**config.mk**
```make
export PLATFORM = ihp-sg13g2
export DESIGN_NAME = mem_port_arbiter
export DESIGN_NICKNAME = d
export VERILOG_FILES = /design/src/rtl/mem_port_arbiter.sv
export SDC_FILE = /design/constraint.sdc
export NUM_CORES = 1
export LEC_CHECK = 0
export BUFFER_PORTS_ARGS = -buffer_cell sg13g2_buf_2
export CORE_MARGIN = 20
export CORE_UTILIZATION = 25
export DETAILED_ROUTE_END_ITERATION = 10
export PLACE_DENSITY = 0.52
export SYNTH_ARGS = -nofsm -noshare
export SYNTH_HDL_FRONTEND = slang
export SYNTH_SLANG_ARGS = --single-unit
```
**constraint.sdc**
```tcl
create_clock -name clock -period 1.3 [get_ports clock]
set_clock_uncertainty 0.2 [all_clocks]
set_input_delay 0.13 -clock clock [delete_from_list [all_inputs] [get_ports clock]]
set_output_delay 0.13 -clock clock [all_outputs]
set_load 0.02 [all_outputs]
```
**src/rtl/mem_port_arbiter.sv**
```systemverilog
// Arbitrates the single-port instruction RAM between the host loader and the fetch unit.
// An IDLE/RUN/DRAIN sequencer selects which port may be granted. Read data comes back in grant order.
module mem_port_arbiter #(
  parameter int AW           = 9,
  parameter int DW           = 32,
  parameter int STARVE_LIMIT = 8
) (
  input  logic          clock,
  input  logic          rst_n,
  input  logic          working,
  input  logic          host_req,
  input  logic          host_wr,
  input  logic [AW-1:0] host_addr,
  input  logic [DW-1:0] host_wdata,
  output logic          host_gnt,
  output logic          host_rvalid,
  output logic [DW-1:0] host_rdata,
  input  logic          fetch_req,
  input  logic [AW-1:0] fetch_addr,
  output logic          fetch_gnt,
  output logic          fetch_rvalid,
  output logic [DW-1:0] fetch_rdata,
  output logic [AW-1:0] ram_addr,
  output logic          ram_wr,
  output logic [DW-1:0] ram_wdata,
  output logic          ram_rd,
  input  logic [DW-1:0] ram_rdata,
  output logic          busy,
  output logic [1:0]    dbg_state
);

  // Handshake (both ports): a transfer happens at a posedge where req and gnt are both high.
  // The requester holds its address/data stable until gnt; gnt never depends on the held data.

  typedef enum logic [1:0] {ST_IDLE = 2'd0, ST_RUN = 2'd1, ST_DRAIN = 2'd2} state_e;
  typedef enum logic [1:0] {TAG_NONE = 2'd0, TAG_HOST = 2'd1, TAG_FETCH = 2'd2} tag_e;

  localparam logic [7:0] LIMIT = 8'(STARVE_LIMIT);

  state_e        state_q, state_d;
  tag_e          tag1_q, tag1_d, tag2_q, tag2_d;
  logic [7:0]    starve_q, starve_d;
  logic [AW-1:0] ram_addr_q, ram_addr_d;
  logic [DW-1:0] ram_wdata_q, ram_wdata_d;
  logic          ram_wr_q, ram_wr_d;
  logic          ram_rd_q, ram_rd_d;
  logic          starve_hit;

  always_comb begin
    host_gnt   = 1'b0;
    fetch_gnt  = 1'b0;
    starve_hit = (starve_q == LIMIT);
    case (state_q)
      ST_IDLE: host_gnt = host_req;
      ST_RUN: begin
        host_gnt  = host_req && (!fetch_req || starve_hit);
        fetch_gnt = fetch_req && !host_gnt;
      end
      default: ;
    endcase
    // Grants are held off for the whole time reset is asserted.
    if (!rst_n) begin
      host_gnt  = 1'b0;
      fetch_gnt = 1'b0;
    end
  end

  always_comb begin
    ram_addr_d  = ram_addr_q;
    ram_wdata_d = ram_wdata_q;
    ram_wr_d    = 1'b0;
    ram_rd_d    = 1'b0;
    tag1_d      = TAG_NONE;
    tag2_d      = tag1_q;
    starve_d    = starve_q;
    state_d     = state_q;

    if (host_gnt) begin
      ram_addr_d = host_addr;
      if (host_wr) begin
        ram_wr_d    = 1'b1;
        ram_wdata_d = host_wdata;
      end else begin
        ram_rd_d = 1'b1;
        tag1_d   = TAG_HOST;
      end
    end else if (fetch_gnt) begin
      ram_addr_d = fetch_addr;
      ram_rd_d   = 1'b1;
      tag1_d     = TAG_FETCH;
    end

    if (!host_req || host_gnt) begin
      starve_d = 8'd0;
    end else if (fetch_gnt && !starve_hit) begin
      starve_d = starve_q + 8'd1;
    end

    case (state_q)
      ST_IDLE:  if (working) state_d = ST_RUN;
      ST_RUN:   if (!working) state_d = ST_DRAIN;
      ST_DRAIN: begin
        if (working) state_d = ST_RUN;
        else if (tag1_q == TAG_NONE && tag2_q == TAG_NONE) state_d = ST_IDLE;
      end
      default:  state_d = ST_IDLE;
    endcase
  end

  always_ff @(posedge clock or negedge rst_n) begin
    if (!rst_n) begin
      state_q     <= ST_IDLE;
      tag1_q      <= TAG_NONE;
      tag2_q      <= TAG_NONE;
      starve_q    <= 8'd0;
      ram_addr_q  <= '0;
      ram_wdata_q <= '0;
      ram_wr_q    <= 1'b0;
      ram_rd_q    <= 1'b0;
    end else begin
      state_q     <= state_d;
      tag1_q      <= tag1_d;
      tag2_q      <= tag2_d;
      starve_q    <= starve_d;
      ram_addr_q  <= ram_addr_d;
      ram_wdata_q <= ram_wdata_d;
      ram_wr_q    <= ram_wr_d;
      ram_rd_q    <= ram_rd_d;
    end
  end

  assign ram_addr     = ram_addr_q;
  assign ram_wdata    = ram_wdata_q;
  assign ram_wr       = ram_wr_q;
  assign ram_rd       = ram_rd_q;
  assign host_rvalid  = (tag2_q == TAG_HOST);
  assign fetch_rvalid = (tag2_q == TAG_FETCH);
  assign host_rdata   = ram_rdata;
  assign fetch_rdata  = ram_rdata;
  assign busy         = (state_q != ST_IDLE) || (tag1_q != TAG_NONE) || (tag2_q != TAG_NONE);
  assign dbg_state    = state_q;

endmodule

```
-- Yosys cells after proc, flatten, opt, wreduce, memory -nomap -nowiden
Index checks and enable logic that the tools add are counted.
- register bits after elaboration: 57
- output and inout bits: 114
- word-level logic and storage cells: 60
- reduce and logical (&&, ||, !) cells: 22
- add/subtract/negate cells: 1
- multiplexer cells: 21
- equality and inequality tests: 8
- operators with widths (cell ; count):
    2-to-1 mux 9 bit ; 2
    2-to-1 mux 8 bit ; 2
    2-to-1 mux 2 bit ; 6
    nonzero test 2 bit ; 5
    2-to-1 mux 1 bit ; 9
    adder 8 x 1 -> 8 bit, second input constant ; 1
    equality test 8 x 4 -> 1 bit, second input constant ; 1
    zero test 2 bit ; 3
    case mux 2 bit (3 select lines) ; 1
    equality test 2 x 1 -> 1 bit, second input constant ; 2
    equality test 2 bit, second input constant ; 2
    logical AND 1 bit ; 4
    zero test 1 bit ; 4
    logical OR 1 bit ; 4
    inequality test 2 bit, second input constant ; 2
    inequality test 3 bit, second input constant ; 1
    AND reduction 3 bit ; 1
    case mux 1 bit (2 select lines) ; 1
    AND reduction 2 bit ; 1

-- Longest topological paths before layout
Gate-level depths: netlist (run 1).
- depth after elaboration: 10
- gate-level depth with buffers: 6
- depth with buffers taken out: 4

-- Worst setup path before layout (run 1)
No wires, ideal clock.
- path type: reg-to-reg
- from: reg starve_q[0]
- to: reg ram_wdata_q[10], in the netlist ram_wdata[10]
- arrival: 0.924 ns
- library setup time: 0.119 ns
- path slack: 0.057 ns
- required time: 0.981 ns
- cell stages (with the launch flop): 7
- path through: dfrbpq_1 -> nor4_2 -> and3_2 -> o21ai_1 -> buf_8 -> buf_16 -> mux2_1
- longest elaborated chain between the ends: 6
- ends and longest elaborated chain (item ; RTL line ; RTL):
    from (decl) ; 42 ; logic [7:0] starve_q, starve_d;
    from (signal assigned) ; 124 ; starve_q <= starve_d;
    equality test 8 x 4 -> 1 bit ; 52 ; starve_hit = (starve_q == LIMIT);
    logical OR 1 bit ; 56 ; host_gnt = host_req && (!fetch_req || starve_hit);
    logical AND 1 bit ; 56 ;
    case mux 1 bit (2 select lines) ; 53 ; case (state_q)
    2-to-1 mux 1 bit ; 62 ; if (!rst_n) begin
    AND reduction 2 bit (no source line) ; -- ;
    to (signal assigned) ; 126 ; ram_wdata_q <= ram_wdata_d;
    to (decl) ; 44 ; logic [DW-1:0] ram_wdata_q, ram_wdata_d;
Every way passes these cells.
A chain may end at the register's enable or synchronous reset.

-- Worst setup path after layout (run 1)
- from: reg starve_q[7]
- to: out host_gnt
- longest elaborated chain between the ends: 5
- ends and longest elaborated chain (item ; RTL line ; RTL):
    equality test 8 x 4 -> 1 bit ; 52 ;
    logical OR 1 bit ; 56 ;
    logical AND 1 bit ; 56 ;
    case mux 1 bit (2 select lines) ; 53 ;
    2-to-1 mux 1 bit ; 62 ;
    to (decl) ; 15 ; output logic host_gnt,
Every way passes these cells.

==> results of run 1 <==
## worst min path at each step
stage,end,slack (ns),cells after the start
2_1_floorplan,tag1_q[0]$_DFF_PN0_,-0.02,1
3_3_place_gp,tag2_q[1]$_DFF_PN0_,-0.004,0
3_5_place_dp,tag2_q[0]$_DFF_PN0_,0.004,0
4_1_cts,tag1_q[1]$_DFF_PN0_,0.005,4
5_1_grt,tag2_q[1]$_DFF_PN0_,0.02,0
6_report,tag2_q[1]$_DFF_PN0_,0.01,0
## where the power goes
group / switching (mW) / internal (mW)
sequential: 0.103 / 2.75
combinational: 0.431 / 0.498
clock: 0.699 / 1.85
## logic make-up (layout without fill, tap and decap cells)
| logic type | Yosys count | in the layout | share of synthesized area [%] |
|---|---|---|---|
| buffers and inverters | 95 | 257 | 15.8 |
| and+or+nand+nor | 56 | 56 | 11.0 |
| muxes | 32 | 32 | 11.5 |
| AOI/OAI and AO/OA | 22 | 22 | 5.19 |
| xor gates and xnor gates | 3 | 3 | 0.866 |
| DFF | 57 | 57 | 55.5 |
## cells in the final DEF (no fill, tap or decap)
cell type / netlist / layout
buf_2: 1 / 113
dfrbpq_1: 57 / 56
dlygate4sd3_1: 0 / 56
mux2_1: 32 / 32
inv_1: 23 / 30
buf_1: 66 / 26
buf_16: 3 / 20
nor2_1: 12 / 12
buf_8: 2 / 10
a221oi_1: 9 / 9
nand3_1: 7 / 7
a21oi_1: 7 / 7
nand4_1: 6 / 6
nand2_1: 4 / 4
nor3_1: 4 / 4
nor2b_2: 2 / 3
or4_1: 3 / 3
and3_1: 3 / 3
o21ai_1: 3 / 3
nand2b_1: 3 / 3
xor2_1: 3 / 3
a21oi_2: 2 / 2
nor2b_1: 3 / 2
nand3b_1: 2 / 2
buf_4: 0 / 2
and2_1: 2 / 1
nor4_2: 1 / 1
or3_1: 1 / 1
and3_2: 1 / 1
nand2_2: 1 / 1
and2_2: 0 / 1
a22oi_1: 1 / 1
nor4_1: 1 / 1
dfrbpq_2: 0 / 1
## layer usage
metal	vias to the layer above	share of wire, %	GRT usage [%]	wire length, microns
Metal1	1197	-	-	-
Metal2	1019	53	12.8	6770
Metal3	51	44	8.23	5590
Metal4	0	2.5	0.432	317
Metal5	-	0	0	0
## metrics by stage
stage / std cells / total power, mW / area, sq um
floorplan: 265 / 3.37 / 5030
global placement: 337 / 3.67 / 5670
detailed placement: 337 / 3.68 / 5670
CTS: 426 / 6.40 / 7570
global route: 427 / 6.57 / 7700
finish: 427 / 6.34 / 7700
## repair_timing
action | in CTS | in global routing
pin swaps | 5 | 4
hold endpoints to repair | 52 | 1
hold buffers | 55 | 1
setup buffers | 10 | 2
resized for setup | 16 | 16
setup endpoints to repair | 6 | 57
## critical path: stages (launching register included)
cell,delay (ns)
dfrbpq_2,0.19
nor4_2,0.16
nand3_1,0.15
a21oi_2,0.14
buf_8,0.11
buf_8,0.07
## cell type report
cell class / count / area, sq um / area share [%]
clock buffer: 17 / 749 / 9.73
clock inverter: 7 / 38.1 / 0.495
inverter: 23 / 125 / 1.63
multi-input combinational: 113 / 1450 / 18.8
sequential: 57 / 2790 / 36.3
timing repair buffer: 210 / 2550 / 33.1
## state kept, by name, indices dropped and copies added, names as in the netlist
name       count
dbg_state      2
ram_wdata     32
ram_wr         1
ram_rd         1
tag1_q         2
ram_addr       9
tag2_q         2
starve_q       8
==> flow_summary_export.csv, run 1 <==
group,metric,value,unit
clock_tree,cts.sinks,57,
clock_tree,clk_pin_slew,0.03,ns
yosys,netlist.area_leader.share,55.5,%
timing,drv_fanout,1,
clock_tree,cts_htree_levels,4,
clock_tree,cts_tree,"built",
drt,drt_first_pass_iters,4,
pwr,max-vdd-ir-drop,0.00550,V
clock_tree,clk_path_buf_depth,2,
timing,hold-worst-slack,0.0113,ns
critical_path,reg2reg_slack,-0.07,ns
layout,nNetsFinal,510,
clock_tree,root_buffer,"buf_8",
timing,setup_ws,-0.124,ns
critical_path,crit_start,"starve_q[7]$_DFFE_PN0P_",
global_route,grt_pass1_wl,18.7,mm
critical_path,reg2reg_depth,7,
timing,fin_crit,1.42,ns
yosys,syn_area,0.00503,sq mm
timing,drv_slew,0,
critical_path,regToRegStartpoint,"starve_q[7]$_DFFE_PN0P_",
pwr,leakagePower,800,nW
hold_path,hp-class,"reg -> reg",
pwr,p_per_area,823,mW/mm^2
die,dieArea,0.0331,sq mm
drt,drc,0,
yosys,yosys.area.top_type,"dfrbpq_1",
die,pin_count,202,
layout,final_core_util,40.0,%
timing,worst_slew_margin_rel,91.2,%
critical_path,cp.required,0.97,ns
yosys,synth.area.top_cells,"dfrbpq_1, mux2_1, buf_1, buf_16, a221oi_1",
die,num_rows,36,
global_route,grt_max_degree,17,
die,n_tap_cell,0,
global_route,antenna_found_initial,0,
yosys,synth.most_common_cell,"buf_1",
yosys,synth_ff_type,"dfrbpq_1",
timing,hold_viol_final,0,
critical_path,crit_end,"host_gnt",
timing,tightest_slew,0.220,ns
critical_path,critPathLaunchType,"register",
drt,drt-total-wl,12.7,mm
placed_design,hpwlAfterDp,9.27,mm
timing,rsz0062_at_grt,"true",
drt,via_per_inst,5.31,
layout,synthToLayoutAreaGrowth,53.2,%
critical_path,crit_arrival,1.09,ns
placed_design,io_buffer_count,105,
placed_design,dp_slack,0.00491,ns
clock_tree,numCtsBuffers,17,
yosys,postSynthAreaPerCell,19.0,sq um
yosys,syn_nets,353,
critical_path,cp-end-kind,"primary output",
flow_run,drv_cap,0,
yosys,ys_types,30,
critical_path,critical_path_class,"reg -> out",
yosys,syn_inst,265,
layout,antenna_cells,0,
hold_path,min_from,"tag1_q[1]$_DFF_PN0_",
layout,num-fill-cells,1163,
outcome,status,"finished, violations left",
global_route,overflow,0,
drt,wl_per_cell,29.7,microns
die,die_y,182,microns
yosys,synth_warnings,1,
timing,fin_crit_sh,110,%
drt,drtAntennaViolNets,0,
timing,setup_violations,34,
yosys,ys_seq_elements,57,
global_route,grt_pass1_vias,2498,
die,core_area,0.0193,sq mm
critical_path,worstPathMaxFanout,2,
outcome,violations,"max-fanout violations, negative setup slack",
yosys,yosysSeqAreaShare,55.5,%
layout,drive_gt1_share,36.3,%
die,die_x,182,microns
yosys,yosys-top-cells-count,"buf_1, dfrbpq_1, mux2_1",
die,initial_core_util,26.1,%
critical_path,r2r_end,"ram_wdata[1]$_DFFE_PN0P_",
placed_design,gp_congestion,0.532,
timing,fin_tns_setup,-2.04,ns
clock_tree,clkLatencyLatePin,0.29,ns
timing,timing.fmax,0.702,GHz
drt,dr_total_vias,2267,
drt,drtIter0Drc,81,
global_route,grt.total_usage,5.23,%
Note: power is estimated with default switching activity, not from simulation.
==> run 2: changes to the inputs <==
--- a/config.mk
+++ b/config.mk
@@ -5,11 +5,11 @@
 export SDC_FILE = /design/constraint.sdc
 export NUM_CORES = 1
 export LEC_CHECK = 0
-export BUFFER_PORTS_ARGS = -buffer_cell sg13g2_buf_2
 export CORE_MARGIN = 20
 export CORE_UTILIZATION = 25
 export DETAILED_ROUTE_END_ITERATION = 10
-export PLACE_DENSITY = 0.52
+export DONT_BUFFER_PORTS = 1
+export PLACE_DENSITY = 0.39
 export SYNTH_ARGS = -nofsm -noshare
 export SYNTH_HDL_FRONTEND = slang
 export SYNTH_SLANG_ARGS = --single-unit
==> flow_summary_export.csv, run 2 (synthesized netlist as in run 1, its figures left out) <==
group,metric,value,unit
critical_path,worstPathMaxFanout,2,
die,num_rows,36,
die,core_area,0.0193,sq mm
critical_path,cpMaxStageDelayCell,"dfrbpq_1",
timing,fin_crit,1.41,ns
critical_path,path_delay_family,"simple AND/OR/NAND/NOR gates",
timing,setup_ws,-0.114,ns
timing,worst_slew_margin_rel,91.6,%
clock_tree,cts_htree_levels,4,
clock_tree,clkLatencyLatePin,0.29,ns
layout,final_common_cell,"dlygate4sd3_1",
critical_path,regToRegStartpoint,"starve_q[0]$_DFFE_PN0P_",
pwr,max-vdd-ir-drop,0.00657,V
global_route,grt_pass1_vias,2103,
timing,fin_crit_sh,109,%
timing,drv_slew,0,
drt,drc,0,
critical_path,path_depth,5,
placed_design,dpl-instance-area,0.00471,sq mm
global_route,antenna_found_initial,0,
critical_path,crit_start,"starve_q[0]$_DFFE_PN0P_",
placed_design,io_buffer_count,0,
critical_path,r2r_end,"ram_wdata[0]$_DFFE_PN0P_",
critical_path,reg2reg_slack,-0.04,ns
die,pin_count,202,
clock_tree,cts.sinks,57,
global_route,overflow,0,
die,dieArea,0.0331,sq mm
timing,setup_violations,34,
layout,drive_gt1_share,15.6,%
layout,final_core_util,35.1,%
drt,drtIter0Drc,44,
clock_tree,cts_tree,"built",
critical_path,cpMostUsedCell,"buf_8",
placed_design,hpwlAfterDp,7.94,mm
layout,nNetsFinal,398,
layout,num-fill-cells,1210,
flow_run,drv_cap,0,
hold_path,hp-class,"in -> async",
drt,dr_wl_metal3,5.06,mm
pwr,p_per_area,898,mW/mm^2
placed_design,gp_congestion,0.527,
die,n_tap_cell,0,
drt,drtAntennaViolNets,0,
global_route,grt_max_degree,60,
drt,wl_per_cell,35.7,microns
timing,hold_viol_final,58,
layout,antenna_cells,0,
critical_path,crit_chain,"nor4_2 > nand3_1 > a21oi_2 > buf_8 > buf_8",
drt,dr_total_vias,1876,
timing,tightest_slew,0.212,ns
outcome,status,"finished, violations left",
clock_tree,root_buffer,"buf_8",
die,initial_core_util,26.1,%
critical_path,max_stage_delay,0.18,ns
critical_path,critical_path_class,"reg -> out",
critical_path,crit_end,"host_gnt",
critical_path,cp-end-kind,"primary output",
die,die_y,182,microns
clock_tree,clk_pin_slew,0.03,ns
pwr,leakagePower,846,nW
critical_path,reg2reg_depth,7,
layout,largest_register_ffs,32,
critical_path,crit_buf_inv,2,
outcome,violations,"negative hold slack, max-fanout violations, negative setup slack",
timing,drv_fanout,1,
global_route,grt.total_usage,4.70,%
layout,synthToLayoutAreaGrowth,34.3,%
drt,via_per_inst,5.96,
timing,rsz0062_at_grt,"true",
drt,drt_first_pass_iters,4,
drt,wl_metal2,5.98,mm
critical_path,critPathLaunchType,"register",
layout,design_area,0.00676,sq mm
critical_path,crit_arrival,1.08,ns
drt,wl_metal4,204,microns
timing,hold-worst-slack,-0.261,ns
global_route,grt_pass1_wl,16.5,mm
drt,drt-total-wl,11.2,mm
layout,layout_common_cells,"dlygate4sd3_1, dfrbpq_1, mux2_1",
clock_tree,numCtsBuffers,17,
timing,timing.fmax,0.707,GHz
critical_path,cp.required,0.97,ns
timing,fin_tns_setup,-1.14,ns
die,die_x,182,microns
clock_tree,clk_path_buf_depth,2,
[run 2: worst min path at each step]
stage / startpoint / end / cells past startpoint
floorplan: host_wr / tag1_q[0]$_DFF_PN0_ / 1
global placement: host_wr / tag1_q[0]$_DFF_PN0_ / 1
detailed placement: host_wr / tag1_q[0]$_DFF_PN0_ / 1
CTS: rst_n / ram_addr[7]$_DFFE_PN0P_ / 0
global route: rst_n / ram_addr[7]$_DFFE_PN0P_ / 0
finish: rst_n / ram_wdata[24]$_DFFE_PN0P_ / 0
[run 2: layer usage]
metal / part of all wire (%) / vias up / global-route usage [%]
Metal1: - / 977 / -
Metal2: 53 / 859 / 11.3
Metal3: 45 / 40 / 7.53
Metal4: 1.8 / 0 / 0.446
Metal5: 0 / - / 0
[run 2: power by group]
group	total (mW)	switching [mW]	internal, mW
registers	3.08	0.324	2.76
logic	0.429	0.127	0.301
clock network	2.55	0.698	1.85
[run 2: repair_timing]
item | 4_1_cts | 5_1_grt
pin swaps | 3 | 4
resized for setup | 11 | 19
hold buffers | 54 | 2
hold endpoints to repair | 110 | 59
setup buffers | 8 | 5
endpoints found under the setup margin | 2 | 47
[run 2: per-stage QoR]
stage                     std cells  power, mW  worst slack (ns)
after floorplan                 265       3.37            0.0574
after CTS                       312       6.10            -0.150
final                           315       6.07            -0.114
after global placement          226       3.40            0.0310
after global routing            315       6.27            -0.207
after detailed placement        226       3.40           0.00973
[run 2: final cells by class]
cell class / instances / area [sq um] / share of cell area (%)
inverters: 23 / 125 / 1.85
repair buffers: 98 / 1600 / 23.7
clock inverters: 7 / 38.1 / 0.564
clock buffers: 17 / 749 / 11.1
multi-input cells: 113 / 1440 / 21.4
flip-flops and latches: 57 / 2800 / 41.4
==> run 3: changes to the inputs <==
--- a/config.mk
+++ b/config.mk
@@ -6,10 +6,10 @@
 export NUM_CORES = 1
 export LEC_CHECK = 0
 export CORE_MARGIN = 20
-export CORE_UTILIZATION = 25
+export CORE_UTILIZATION = 55
 export DETAILED_ROUTE_END_ITERATION = 10
 export DONT_BUFFER_PORTS = 1
-export PLACE_DENSITY = 0.39
+export PLACE_DENSITY = 0.76
 export SYNTH_ARGS = -nofsm -noshare
 export SYNTH_HDL_FRONTEND = slang
 export SYNTH_SLANG_ARGS = --single-unit
==> flow_summary_export.csv, run 3 (synthesized netlist as in run 1, its figures left out) <==
group,metric,value,unit
outcome,status,"finished, violations left",
outcome,violations,"negative hold slack, max-fanout violations, negative setup slack",
timing,setup_ws,-0.285,ns
die,num_rows,24,
die,initial_core_util,58.3,%
die,die_y,136,microns
drt,via_per_inst,6.59,
layout,final_core_util,74.1,%
critical_path,r2r_end,"ram_wdata[14]$_DFFE_PN0P_",
timing,drv_slew,0,
critical_path,reg2reg_slack,-0.20,ns
layout,antenna_cells,0,
critical_path,crit_start,"starve_q[7]$_DFFE_PN0P_",
critical_path,critPathLaunchType,"register",
drt,wl_per_cell,37.0,microns
timing,hold-worst-slack,-0.288,ns
timing,fin_tns_setup,-7.31,ns
die,pin_count,202,
global_route,grt_pass1_wl,16.6,mm
clock_tree,cts_tree,"built",
drt,drt-total-wl,11.7,mm
clock_tree,clk_path_buf_depth,2,
pwr,p_per_area,782,mW/mm^2
timing,fin_crit_sh,122,%
global_route,overflow,0,
clock_tree,clkLatencyLatePin,0.33,ns
critical_path,crit_arrival,1.25,ns
critical_path,cp.required,0.97,ns
global_route,antenna_found_initial,0,
critical_path,worstPathMaxFanout,2,
pwr,power,5.00,mW
placed_design,io_buffer_count,0,
global_route,grt_pass1_vias,2000,
layout,largest_register_ffs,32,
hold_path,hp-class,"in -> async",
placed_design,hpwlAfterDp,6.86,mm
timing,timing.fmax,0.631,GHz
drt,drt_first_pass_iters,4,
critical_path,cp-end-kind,"primary output",
clock_tree,root_buffer,"buf_4",
clock_tree,numCtsBuffers,17,
layout,layout_common_cells,"dlygate4sd3_1, dfrbpq_1, mux2_1",
layout,num-fill-cells,301,
layout,final_cells,316,
critical_path,path_delay_family,"simple AND/OR/NAND/NOR gates",
critical_path,critical_path_class,"reg -> out",
drt,dr_total_vias,2081,
critical_path,crit_end,"fetch_gnt",
flow_run,drv_cap,0,
critical_path,path_depth,6,
critical_path,reg2reg_depth,7,
timing,drv_fanout,1,
placed_design,dp_slack,-0.0560,ns
global_route,grt_max_degree,60,
layout,final_common_cell,"dlygate4sd3_1",
critical_path,crit_chain,"nor4_2 > and3_2 > buf_8 > a21oi_2 > buf_8 > buf_16",
critical_path,cpMaxStageDelayCell,"and3_2",
drt,dr_wl_metal3,4.39,mm
pwr,max-vdd-ir-drop,0.00808,V
critical_path,cpMostUsedCell,"buf_8",
drt,drtIter0Drc,174,
drt,wl_metal4,486,microns
layout,synthToLayoutAreaGrowth,27.1,%
placed_design,placed_cells,224,
global_route,grt.total_usage,8.67,%
clock_tree,cts_htree_levels,4,
timing,setup_violations,50,
die,die_x,136,microns
clock_tree,cts.sinks,57,
layout,regArea,0.00280,sq mm
layout,drive_gt1_share,14.9,%
timing,tightest_slew,0.221,ns
drt,drc,0,
die,dieArea,0.0184,sq mm
placed_design,gp_congestion,0.565,
drt,wl_metal2,6.82,mm
timing,fin_crit,1.58,ns
die,n_tap_cell,0,
timing,worst_slew_margin_rel,91.2,%
timing,rsz0062_at_grt,"true",
clock_tree,clk_pin_slew,0.03,ns
critical_path,max_stage_delay,0.21,ns
critical_path,crit_buf_inv,3,
layout,nNetsFinal,399,
pwr,leakagePower,213,nW
drt,drtAntennaViolNets,0,
timing,hold_viol_final,60,
critical_path,regToRegStartpoint,"starve_q[7]$_DFFE_PN0P_",
layout,multiInputGateArea,0.00144,sq mm
die,core_area,0.00862,sq mm
-- run 3: per-stage QoR --
stage	hold slack (ns)	area, sq um
final	-0.288	6390
after global routing	-0.261	6390
after CTS	-0.276	6270
after detailed placement	-0.0169	4600
after global placement	-0.0169	4600
after floorplan	-0.0196	5030
-- run 3: area by class of cell --
cell class	instances	area share [%]
Clock inverter	7	0.596
Sequential cell	57	43.8
Inverter	23	2.04
Multi-Input combinational cell	113	22.5
Timing Repair Buffer	99	24.9
Clock buffer	17	6.13
-- run 3: what timing repair did --
action / in CTS / in global routing
hold endpoints to repair: 111 / 69
endpoints found under the setup margin: 41 / 53
setup buffers: 10 / 6
resized for setup: 29 / 12
pin swaps: 5 / 11
hold buffers: 55 / 4
-- run 3: where the power goes --
| part | internal [mW] | switching (mW) | total (mW) |
|---|---|---|---|
| Combinational | 0.297 | 0.146 | 0.444 |
| Sequential | 2.76 | 0.334 | 3.09 |
| Clock | 0.940 | 0.524 | 1.46 |
| Total | 4.00 | 1.00 | 5.00 |
-- run 3: worst min-delay path by stage --
stage / from / endpoint
2_1_floorplan: host_wr / tag1_q[0]$_DFF_PN0_
3_3_place_gp: host_wr / tag1_q[0]$_DFF_PN0_
3_5_place_dp: host_wr / tag1_q[0]$_DFF_PN0_
4_1_cts: rst_n / ram_addr[7]$_DFFE_PN0P_
5_1_grt: rst_n / ram_addr[4]$_DFFE_PN0P_
6_report: rst_n / ram_addr[5]$_DFFE_PN0P_
-- run 3: routing by layer --
layer	GRT usage [%]	part of all wire, %	vias to the layer above
Metal2	25.1	58	994
Metal4	0.391	4.2	0
Metal1	-	-	978
Metal3	11.0	38	109
Metal5	0	0	-
